--- src/rtl/cordic_iter_engine.sv ---
// Iterative CORDIC engine: one shift-add micro-rotation stage reused ITERATIONS times per sample.
// Latency: a sample accepted at edge E0 gives valid_o from edge E0+ITERATIONS. Throughput is 1 sample per ITERATIONS+2 cycles.
// Backpressure: ready_o is high only in IDLE. The result is held stable in DONE until ready_i; upstream valid_i is never buffered.
//
// Ports:
//   clk_i, rstn_i             clock, synchronous active-low reset
//   valid_i/ready_o           input handshake for x_i, y_i (DW, signed) and a_i (AW, signed, 2^(AW-1) = pi)
//   valid_o/ready_i           output handshake for x_o, y_o (DW, signed) and a_o (AW, signed)
// MODE "rotation" drives the angle register to zero. MODE "vectoring" drives y to zero, and the angle
// register then accumulates the vector angle, so a_o = a_i + atan2(y_i, x_i). No gain compensation (K ~ 1.6468).
module cordic_iter_engine #(
    parameter int    DW         = 16,
    parameter int    AW         = 16,
    parameter int    ITERATIONS = 14,
    parameter string MODE       = "rotation"
) (
    input  logic                 clk_i,
    input  logic                 rstn_i,
    input  logic                 valid_i,
    output logic                 ready_o,
    input  logic signed [DW-1:0] x_i,
    input  logic signed [DW-1:0] y_i,
    input  logic signed [AW-1:0] a_i,
    output logic                 valid_o,
    input  logic                 ready_i,
    output logic signed [DW-1:0] x_o,
    output logic signed [DW-1:0] y_o,
    output logic signed [AW-1:0] a_o
);

    localparam int CW        = (ITERATIONS > 1) ? $clog2(ITERATIONS) : 1;
    localparam bit VECTORING = (MODE == "vectoring");
    localparam logic [CW-1:0] LAST = CW'(ITERATIONS - 1);
    localparam real PI = 3.14159265358979323846;

    typedef logic [ITERATIONS-1:0][AW-1:0] atan_tbl_t;

    // ATAN[i] = round(atan(2^-i) * 2^(AW-1) / pi), evaluated at elaboration.
    function automatic atan_tbl_t build_atan();
        atan_tbl_t tbl;
        real       t;
        real       full;
        full = 1.0;
        for (int k = 0; k < AW - 1; k++) begin
            full = full * 2.0;
        end
        t = 1.0;
        for (int i = 0; i < ITERATIONS; i++) begin
            tbl[i] = AW'($rtoi($atan(t) * full / PI + 0.5));
            t = t / 2.0;
        end
        return tbl;
    endfunction

    localparam atan_tbl_t ATAN = build_atan();

    typedef enum logic [1:0] {
        S_IDLE = 2'd0,
        S_RUN  = 2'd1,
        S_DONE = 2'd2
    } state_t;

    state_t                state_q, state_d;
    logic [CW-1:0]         cnt_q, cnt_d;
    logic signed [DW-1:0]  x_q, x_d;
    logic signed [DW-1:0]  y_q, y_d;
    logic signed [AW-1:0]  a_q, a_d;
    // Holds ready_o low for the reset cycles themselves; set by the first edge after release.
    logic                  live_q, live_d;

    logic signed [DW-1:0]  x_sh;
    logic signed [DW-1:0]  y_sh;
    logic signed [AW-1:0]  at;
    logic                  ccw;

    // Single shared micro-rotation stage; the counter picks the shift and the table entry.
    always_comb begin
        x_sh = x_q >>> cnt_q;
        y_sh = y_q >>> cnt_q;
        at   = $signed(ATAN[cnt_q]);
        // Counter-clockwise step when the residual angle is non-negative (rotation)
        // or when the vector sits below the x axis (vectoring).
        ccw  = VECTORING ? y_q[DW-1] : ~a_q[AW-1];
    end

    always_comb begin
        state_d = state_q;
        cnt_d   = cnt_q;
        x_d     = x_q;
        y_d     = y_q;
        a_d     = a_q;
        live_d  = 1'b1;
        ready_o = 1'b0;
        valid_o = 1'b0;

        unique case (state_q)
            S_IDLE: begin
                ready_o = live_q;
                if (valid_i && live_q) begin
                    x_d     = x_i;
                    y_d     = y_i;
                    a_d     = a_i;
                    cnt_d   = '0;
                    state_d = S_RUN;
                end
            end
            S_RUN: begin
                if (ccw) begin
                    x_d = x_q - y_sh;
                    y_d = y_q + x_sh;
                    a_d = a_q - at;
                end else begin
                    x_d = x_q + y_sh;
                    y_d = y_q - x_sh;
                    a_d = a_q + at;
                end
                if (cnt_q == LAST) begin
                    cnt_d   = '0;
                    state_d = S_DONE;
                end else begin
                    cnt_d = cnt_q + 1'b1;
                end
            end
            S_DONE: begin
                valid_o = 1'b1;
                if (ready_i) begin
                    state_d = S_IDLE;
                end
            end
            default: begin
                state_d = S_IDLE;
            end
        endcase
    end

    always_ff @(posedge clk_i) begin
        if (!rstn_i) begin
            state_q <= S_IDLE;
            cnt_q   <= '0;
            x_q     <= '0;
            y_q     <= '0;
            a_q     <= '0;
            live_q  <= 1'b0;
        end else begin
            state_q <= state_d;
            cnt_q   <= cnt_d;
            x_q     <= x_d;
            y_q     <= y_d;
            a_q     <= a_d;
            live_q  <= live_d;
        end
    end

    assign x_o = x_q;
    assign y_o = y_q;
    assign a_o = a_q;

endmodule

--- config.mk ---
export PLATFORM = asap7
export DESIGN_NAME = cordic_iter_engine
export DESIGN_NICKNAME = d
export VERILOG_FILES = /design/src/rtl/cordic_iter_engine.sv
export SDC_FILE = /design/constraint.sdc
export NUM_CORES = 1
export LEC_CHECK = 0
export BUFFER_PORTS_ARGS = -buffer_cell BUFx2_ASAP7_75t_R
export CORE_ASPECT_RATIO = 2
export CORE_MARGIN = 1.5
export CORE_UTILIZATION = 50
export CORNER = TC
export DETAILED_ROUTE_END_ITERATION = 7
export PLACE_DENSITY = 0.86
export SLEW_MARGIN = 15
export SYNTH_ARGS = -nofsm -noshare
export SYNTH_HDL_FRONTEND = slang
export SYNTH_SLANG_ARGS = --single-unit
export TNS_END_PERCENT = 1
--- constraint.sdc ---
# times in ps, capacitances in fF
create_clock -name clk_i -period 700 [get_ports clk_i]
set_input_delay 35 -clock clk_i [delete_from_list [all_inputs] [get_ports clk_i]]
set_output_delay 35 -clock clk_i [all_outputs]
set_load 2 [all_outputs]
==> results.py, run 1 <==
metrics = {
    "synthesis": {
        "synth_comb_area_leader": "compound AO/OA/AOI/OAI gates",
        "synth_area_um2": 126,
        "synth_fa_ha_area_frac": 0.0428,
        "yosysWarnings": 1,
        "ys_types": 44,
        "synth_fp_nets": 1137,
        "synth-simple-area-share": 0.231,
        "avgSynthCellArea_um2": 0.117,
        "synth_xor_area_frac": 0.123,
        "ys_seq_area_frac": 0.160,
        "synth_compound_area_frac": 0.361,
        "synth-main-ff-cell": "DFFHQNx1",
        "syn_inst": 1076,
        "async_reset_ff_frac": 0,
        "synth-seq-cells": 69,
        "synth_top_cells_by_area": "DFFHQNx1 16%, XNOR2x2 9.2%, OA211x2 8.5%",
        "yosys.area.top_type": "DFFHQNx1",
        "synthDominantCellAreaShare": 0.160,
    },
    "timing": {
        "tightest_slew_ps": 200,
        "slew_headroom": 0.375,
        "setup-tns-final_ps": 0,
        "slew_violations": 0,
        "setup_slack_ps": 28.9,
        "finalSetupViolations": 0,
        "rsz0062_at_grt": "false",
        "hold_viol": 0,
        "skew_ps": 5.00,
        "max_freq_ghz": 1.49,
        "hold_slack_ps": 17.1,
        "finalWorstPathRequiredPeriod_ps": 671,
        "final_min_period_over_clock_period": 0.959,
    },
    "grt": {
        "grt-ovfl-total": 0,
        "grt_pass1_wl_um": 5100,
        "grt_usage": 0.113,
        "grt_max_degree": 58,
        "first_global_vias": 9905,
    },
    "place": {
        "pre_cts_ws_ps": 33.3,
        "place_area_um2": 135,
        "dp_hpwl_um": 2660,
        "gp_congestion": 0.658,
        "portBuffers": 101,
    },
    "run_status": {
        "status": "finished, final reports clean",
    },
    "cts": {
        "clk_pin_slew_worst_paths_ps": 18,
        "htree_num_levels": 3,
        "numCtsBuffers": 9,
        "cts-root-buf": "BUFx8",
        "clock_path_buffers": 2,
        "postCtsHoldBufs": 0,
        "clock_latency_ps": 58,
        "cts_tree": "built",
        "clkSinkCount": 69,
        "cts_setup_buffers": 0,
        "cts-resized-gates": 0,
    },
    "worst_setup_path": {
        "cp.depth": 19,
        "critPathTopFamily": "compound AO/OA/AOI/OAI gates",
        "cp.required_ps": 751,
        "slowest_stage": "DFFHQNx2",
        "path_max_fanout": 27,
        "crit_type": "register to register",
        "crit_chain": "BUFx3 -> NAND2x1 -> OA211x2 -> OR3x1 -> AO21x1 -> AND3x1 -> XNOR2x2 -> FAx1 -> INVx1 -> FAx1 -> OR2x2 -> OA31x2 -> AO211x2 -> AND4x1 -> OA31x2 -> OA211x2 -> OA21x2 -> XNOR2x2 -> OA21x2",
        "critical_path_arrival_ps": 722,
        "critPathMaxStageDelay_ps": 65,
        "rrSetupSlack_ps": 29,
        "worst-path-buf-inv": 2,
        "crit_path_end_kind": "register",
        "reg2reg_depth": 19,
        "worstReg2RegStart": "cnt_q[0]",
        "cp-start-kind": "register",
        "reg2reg_to": "y_o[15]",
    },
    "floorplanning": {
        "initial_core_util": 0.508,
        "die_area_um2": 361,
        "die_w_um": 14.2,
        "num_rows": 82,
        "dieHeight_um": 25.4,
        "pin_count": 102,
        "core_um2": 247,
    },
    "finish": {
        "fin_nets": 1201,
        "fillerInstances": 1296,
        "syn2layout_area_growth_pct": 8.79,
        "antenna_cells": 0,
        "drive_gt1_frac": 0.506,
        "final_core_util": 0.553,
        "final_area_um2": 137,
        "final_cell_mix": "101 x OA21x2, 101 x BUFx2, 95 x INVx1",
    },
    "routing": {
        "drt_iter0_markers": 297,
        "wl_m4_um": 302,
        "vias": 10700,
        "wl_m2_um": 939,
        "routedWlPerCell_um": 2.62,
        "drtPass1Iterations": 4,
        "m3_length_um": 1970,
        "viasPerCell": 8.19,
        "detail-route-antenna-nets": 0,
        "drt-total-wl_um": 3430,
        "drc_errors": 0,
    },
    "power_and_ir_drop": {
        "powerDensity_mw_per_mm2": 5430,
        "switchingPower_mw": 0.304,
        "pwr-share-comb": 0.660,
        "seq_power_share": 0.202,
        "ir_worst_vdd_mv": 2.40,
        "p_sw_frac": 0.409,
        "power.clock.fraction": 0.138,
        "p_leak_nw": 120,
        "p_int_mw": 0.439,
    },
    "flow_run": {
        "drv_cap": 0,
    },
    "worst_hold_path": {
        "whs_endpoint": "state_q[0]",
        "hp-start": "valid_i",
        "hold_class": "primary input to register",
        "hold_depth": 3,
    },
}
==> metrics by stage <==
stage | total power, mW | cells
after floorplan | 0.583 | 1076
after CTS | 0.739 | 1309
final | 0.743 | 1309
after detailed placement | 0.639 | 1293
after global routing | 0.763 | 1309
after global placement | 0.634 | 1293
==> worst min-delay path: cells and delay by family <==
kind	cells	cell delay, ps
AND/OR/NAND/NOR	1	18
AO/OA/AOI/OAI	1	19
buffers and inverters	1	16
==> synthesized netlist by cell type (33+ instances only) <==
master	count
INVx1	96
NOR2x1	33
NAND2x1	91
AO21x1	73
AND2x2	36
DFFHQNx1	69
OA21x2	101
OR2x2	41
XNOR2x2	72
BUFx2	65
OR3x1	49
OA211x2	92
==> kinds of logic (layout without fill, tap and decap cells) <==
logic type / count (synthesis) / after routing
XOR/XNOR: 96 / 96
buffers and inverters: 175 / 244
adder cells (fa/ha/maj): 36 / 36
AND/OR/NAND/NOR: 320 / 320
flip-flops: 69 / 69
AO/OA/AOI/OAI: 380 / 380
==> flip-flops by register name, summed over array words and instances, names as in the netlist <==
name	count
x_o	16
live_q	1
a_o	16
y_o	16
state_q	2
cnt_q	4
at	14
==> worst max-delay path by stage <==
stage	startpoint	end	slack (ps)
4_1_cts	cnt_q[0]	y_o[15]	35
2_1_floorplan	a_o[15]	a_o[14]	1
3_5_place_dp	cnt_q[0]	y_o[11]	33
5_1_grt	cnt_q[0]	y_o[11]	11
6_report	cnt_q[0]	y_o[15]	29
3_3_place_gp	a_o[15]	a_o[14]	40
==> power groups by stage <==
stage / Sequential [mW] / Combinational, mW / Clock [mW]
finish: 0.150 / 0.490 / 0.103
global route: 0.151 / 0.506 / 0.106
CTS: 0.150 / 0.487 / 0.102
detailed placement: 0.154 / 0.485 / 0
global placement: 0.154 / 0.480 / 0
floorplan: 0.148 / 0.435 / 0
==> layout make-up <==
cell class | count | area (um^2) | share of cell area
multi-input cells | 832 | 95.3 | 0.697
flip-flops and latches | 69 | 20.1 | 0.147
repair buffers | 129 | 9.99 | 0.0730
well taps | 164 | 4.78 | 0.0350
inverters | 99 | 4.39 | 0.0321
clock buffers | 9 | 1.57 | 0.0115
clock inverters | 7 | 0.612 | 0.00448
==> routing by layer <==
metal | vias up | share of wire | GRT usage
M3 | 745 | 0.57 | 0.273
M5 | 4 | 0.061 | 0.0499
M7 | - | 0.0023 | 0.00233
M1 | 3952 | - | -
M4 | 149 | 0.088 | 0.0208
M6 | 2 | 0.00029 | 0
M2 | 5872 | 0.27 | 0.191
No activity file was read; power rests on OpenSTA's default activity.
==> run 2: changes to the inputs <==
Settings changed: CORE_ASPECT_RATIO 2 to 0.6.
==> run 2 against run 1 <==
Compared with the run above:
- clock power hardly changed
- flip-flop and latch count stayed put
- cell count is 6.3% lower
- core utilization is 1.2 points lower
- critical endpoint is now y_o[11]
- highest routed layer is now M6
==> results.py, run 2 (synthesis gave the netlist of run 1 again) <==
metrics = {
    "grt": {
        "grt_pass1_wl_um": 4970,
        "grt_max_degree": 74,
        "grt_usage": 0.108,
        "grt-ovfl-total": 0,
        "first_global_vias": 9335,
    },
    "worst_setup_path": {
        "reg2reg_to": "y_o[11]",
        "worstReg2RegStart": "cnt_q[1]",
        "cp.depth": 18,
        "path_max_fanout": 26,
        "cp.required_ps": 755,
        "critPathMaxStageDelay_ps": 64,
        "critical_path_arrival_ps": 722,
        "critPathLaunch": "cnt_q[1]",
        "worst-path-buf-inv": 2,
        "rrSetupSlack_ps": 33,
        "crit_end": "y_o[11]",
        "reg2reg_depth": 18,
        "cp-start-kind": "register",
        "critPathTopFamily": "compound AO/OA/AOI/OAI gates",
        "slowest_stage": "DFFHQNx1",
        "crit_path_end_kind": "register",
        "crit_chain": "INVx2 -> OA211x2 -> OA21x2 -> OR3x1 -> AND3x1 -> XNOR2x2 -> FAx1 -> INVx1 -> FAx1 -> OR2x2 -> OA31x2 -> AO211x2 -> AND4x1 -> OA31x2 -> OA211x2 -> XNOR2x2 -> NAND2x1 -> AO32x1",
        "crit_type": "register to register",
    },
    "finish": {
        "drive_gt1_frac": 0.502,
        "final_area_um2": 134,
        "final_cell_mix": "102 x BUFx2, 101 x OA21x2, 95 x INVx1",
        "fin_cells": 1227,
        "final_common_cell": "BUFx2",
        "fin_nets": 1194,
        "syn2layout_area_growth_pct": 6.56,
        "antenna_cells": 0,
    },
    "timing": {
        "tightest_slew_ps": 208,
        "final_min_period_over_clock_period": 0.953,
        "hold_slack_ps": 5.35,
        "max_freq_ghz": 1.50,
        "rsz0062_at_grt": "false",
        "skew_ps": 5.12,
        "finalSetupViolations": 0,
        "hold_viol": 0,
        "finalWorstPathRequiredPeriod_ps": 667,
        "slew_violations": 0,
        "slew_headroom": 0.349,
        "setup-tns-final_ps": 0,
    },
    "routing": {
        "detail-route-antenna-nets": 0,
        "drt_iter0_markers": 273,
        "drt-total-wl_um": 3290,
        "routedWlPerCell_um": 2.68,
        "drtPass1Iterations": 4,
        "drc_errors": 0,
        "viasPerCell": 8.90,
        "vias": 10900,
    },
    "cts": {
        "clkSinkCount": 69,
        "clock_latency_ps": 69,
        "clk_pin_slew_worst_paths_ps": 27,
        "htree_num_levels": 3,
        "cts-resized-gates": 0,
        "cts_tree": "built",
        "clock_path_buffers": 2,
        "numCtsBuffers": 9,
        "cts-root-buf": "BUFx4",
    },
    "place": {
        "dp_hpwl_um": 2510,
        "dp.cells": 1211,
        "portBuffers": 101,
        "place_area_um2": 132,
        "gp_congestion": 0.662,
    },
    "floorplanning": {
        "pin_count": 102,
        "die_area_um2": 359,
        "dieHeight_um": 15.3,
        "initial_core_util": 0.507,
        "die_w_um": 23.5,
        "num_rows": 45,
        "core_um2": 248,
    },
    "power_and_ir_drop": {
        "powerDensity_mw_per_mm2": 5540,
        "p_leak_nw": 119,
        "ir_worst_vdd_mv": 2.04,
    },
    "run_status": {
        "status": "finished, final reports clean",
    },
    "flow_run": {
        "drv_cap": 0,
    },
    "worst_hold_path": {
        "hold_class": "primary input to register",
    },
}
## run 2: cell types whose count changed in the layout (fill, tap and decap cells not counted), moves of 2 or more
cell    previous run  this run
BUFx24             0         2
INVx5              2         0
BUFx8              9         0
BUFx6f             3         1
BUFx4              0         9
BUFx3             25        18
INVx3              4         2
## run 2: what timing repair did
| item | 4_1_cts | 5_1_grt |
|---|---|---|
| hold buffers | 1 | 0 |
| endpoints found under the hold margin | 1 | 0 |
| setup buffers | 0 | 0 |
## run 2: worst min path at each step
stage | startpoint | end | slack, ps | depth (start not counted)
2_1_floorplan | rstn_i | live_q | 24 | 0
3_3_place_gp | a_o[1] | a_o[1] | 58 | 1
3_5_place_dp | a_o[1] | a_o[1] | 58 | 1
4_1_cts | valid_i | state_q[0] | 3 | 3
5_1_grt | valid_i | state_q[0] | 1 | 3
6_report | valid_i | state_q[0] | 5 | 3
## run 2: cell type report
class                   count  area [um^2]
fillers                  1215          114
multi-input cells         832         95.3
flip-flops and latches     69         20.1
repair buffers            122         9.36
inverters                  99         4.39
well taps                  90         2.62
clock buffers              12         1.91
clock inverters             3        0.262
## run 2: layer usage
layer | track usage | routed length (um) | up-vias
M6 | 0 | 2 | 0
M5 | 0.0211 | 92 | 6
M2 | 0.271 | 1200 | 5818
M7 | 0 | 0 | -
M3 | 0.184 | 1360 | 1039
M4 | 0.0522 | 639 | 118
M1 | - | - | 3939
## run 2: worst min-delay path, cell delays in order
cell and delay [ps]:
BUFx2 16, AO32x1 19, AND2x2 19
## run 2: per-stage QoR
step	worst slack, ps	util	total power [mW]
detailed placement	39.7	0.531	0.635
CTS	35.4	0.540	0.739
floorplan	1.02	-	0.583
global route	12.1	0.540	0.765
global placement	46.4	0.531	0.630
finish	33.1	0.540	0.742
## run 2: report_power, final
| group | total [mW] | internal, mW | switching, mW |
|---|---|---|---|
| combinational | 0.487 | 0.256 | 0.231 |
| clock | 0.106 | 0.0562 | 0.0497 |
| sequential | 0.149 | 0.132 | 0.0169 |
==> run 3: changes to the inputs <==
Settings changed: PLACE_DENSITY 0.86 to 0.8.
==> run 3 against run 2 <==
Compared with the run above:
- flip-flop and latch count unchanged
- clock power is 19% higher
- critical path depth is 1 higher
- global-route usage is 0.12 points higher
- wire length is 1.5% higher
- highest routed layer unchanged
- hold slack improved by 0.61 ps
- largest power group unchanged
- setup slack got worse by 25 ps
==> results.py, run 3 (synthesis gave the netlist of run 1 again) <==
metrics = {
    "worst_setup_path": {
        "critPathLaunch": "cnt_q[0]",
        "reg2reg_depth": 19,
        "rrSetupSlack_ps": 8,
        "worstReg2RegStart": "cnt_q[0]",
        "crit_type": "register to register",
        "critical_path_arrival_ps": 748,
        "crit_end": "y_o[11]",
        "reg2reg_to": "y_o[11]",
        "cp-start-kind": "register",
        "path_max_fanout": 58,
        "cp.required_ps": 755,
        "crit_path_end_kind": "register",
    },
    "timing": {
        "skew_ps": 5.68,
        "final_min_period_over_clock_period": 0.989,
        "tightest_slew_ps": 189,
        "finalWorstPathRequiredPeriod_ps": 692,
        "rsz0062_at_grt": "false",
        "slew_violations": 0,
        "slew_headroom": 0.410,
        "max_freq_ghz": 1.44,
        "setup-tns-final_ps": 0,
        "finalSetupViolations": 0,
        "hold_viol": 0,
    },
    "finish": {
        "syn2layout_area_growth_pct": 7.17,
        "drive_gt1_frac": 0.502,
        "final_cell_mix": "104 x BUFx2, 101 x OA21x2, 95 x INVx1",
        "final_core_util": 0.543,
        "fin_nets": 1193,
        "final_common_cell": "BUFx2",
        "fin_cells": 1227,
        "antenna_cells": 0,
    },
    "floorplanning": {
        "num_rows": 45,
        "die_w_um": 23.5,
        "core_um2": 248,
        "dieHeight_um": 15.3,
        "pin_count": 102,
        "die_area_um2": 359,
        "initial_core_util": 0.507,
    },
    "place": {
        "gp_congestion": 0.644,
        "dp.cells": 1208,
        "dp_hpwl_um": 2520,
        "portBuffers": 101,
    },
    "routing": {
        "drt_iter0_markers": 246,
        "viasPerCell": 8.76,
        "vias": 10700,
        "drtPass1Iterations": 4,
        "detail-route-antenna-nets": 0,
        "drc_errors": 0,
        "drt-total-wl_um": 3340,
        "routedWlPerCell_um": 2.72,
    },
    "grt": {
        "first_global_vias": 9228,
        "grt_max_degree": 59,
        "grt_pass1_wl_um": 4980,
        "grt-ovfl-total": 0,
        "grt_usage": 0.109,
    },
    "cts": {
        "numCtsBuffers": 9,
        "clkSinkCount": 69,
        "clk_pin_slew_worst_paths_ps": 25,
        "htree_num_levels": 3,
        "cts-root-buf": "BUFx4",
        "cts_setup_buffers": 0,
        "cts-resized-gates": 0,
        "clock_path_buffers": 2,
        "cts_tree": "built",
        "clock_latency_ps": 70,
    },
    "power_and_ir_drop": {
        "ir_worst_vdd_mv": 1.89,
        "p_leak_nw": 120,
        "powerDensity_mw_per_mm2": 5660,
        "power.total_mw": 0.762,
    },
    "flow_run": {
        "drv_cap": 0,
    },
    "worst_hold_path": {
        "hold_class": "primary input to register",
    },
    "run_status": {
        "status": "finished, final reports clean",
    },
}
run 3: cell count changes in the layout (fill, tap and decap cells not counted):
cell          delta
BUFx10           +1
BUFx2            +2
BUFx24           +1
BUFx3            -4
BUFx6f           +1
CKINVDCx5p33     +1
INVx3            -2
run 3: what timing repair did:
action                                 4_1_cts  5_1_grt
endpoints found under the hold margin        2        1
setup endpoints to repair                    0        1
hold buffers                                 2        1
run 3: worst max-delay path: stages, from the launching register on:
cell and delay (ps):
DFFHQNx2 66, BUFx10 33, NAND2x1 32, OA21x2 29, AO22x1 27, OR3x1 30
AND3x1 32, XNOR2x2 40, FAx1 35, INVx1 21, FAx1 36, OR2x2 30
OA31x2 29, AO211x2 24, AND4x1 35, OA31x2 37, OA211x2 31, XNOR2x2 36
NAND2x1 10, AO32x1 31
run 3: power breakdown:
part | switching (mW) | total (mW) | leakage [nW] | internal [mW]
Sequential | 0.0167 | 0.149 | 15.5 | 0.132
Clock | 0.0503 | 0.126 | 3.96 | 0.0761
Combinational | 0.231 | 0.487 | 100 | 0.256
run 3: per-layer routing:
layer  part of all wire  routed length (um)  vias up  GRT usage
M1                    -                   -     3938          -
M2                 0.39                1320     5717      0.282
M3                 0.41                1360      983      0.184
M4                 0.17                 575      101     0.0496
M5                0.026                  88        4     0.0185
M6              0.00060                   2        0          0
M7                    0                   0        -          0
run 3: through the flow:
| stage | setup slack [ps] | hold WS (ps) | instance area (um^2) |
|---|---|---|---|
| 2_1_floorplan | 1.02 | 24.4 | 126 |
| 3_3_place_gp | 35.6 | 58.0 | 132 |
| 3_5_place_dp | 29.7 | 58.6 | 132 |
| 4_1_cts | 26.4 | 1.68 | 135 |
| 5_1_grt | 0.236 | 0.897 | 135 |
| 6_report | 7.64 | 5.96 | 135 |
run 3: area by class of cell:
class	instances	area (um^2)
clock buffers	14	2.55
clock inverters	2	0.437
fillers	1297	113
inverters	99	4.39
multi-input cells	832	95.3
flip-flops and latches	69	20.1
well taps	90	2.62
repair buffers	121	9.30
run 3: worst min-delay path by stage:
stage / from / endpoint / slack (ps) / depth (start not counted)
floorplan: rstn_i / live_q / 24 / 0
global placement: a_o[1] / a_o[1] / 58 / 1
detailed placement: a_o[1] / a_o[1] / 59 / 1
CTS: rstn_i / cnt_q[2] / 2 / 2
global route: a_i[15] / a_o[15] / 0.9 / 3
finish: x_i[13] / x_o[13] / 6 / 4
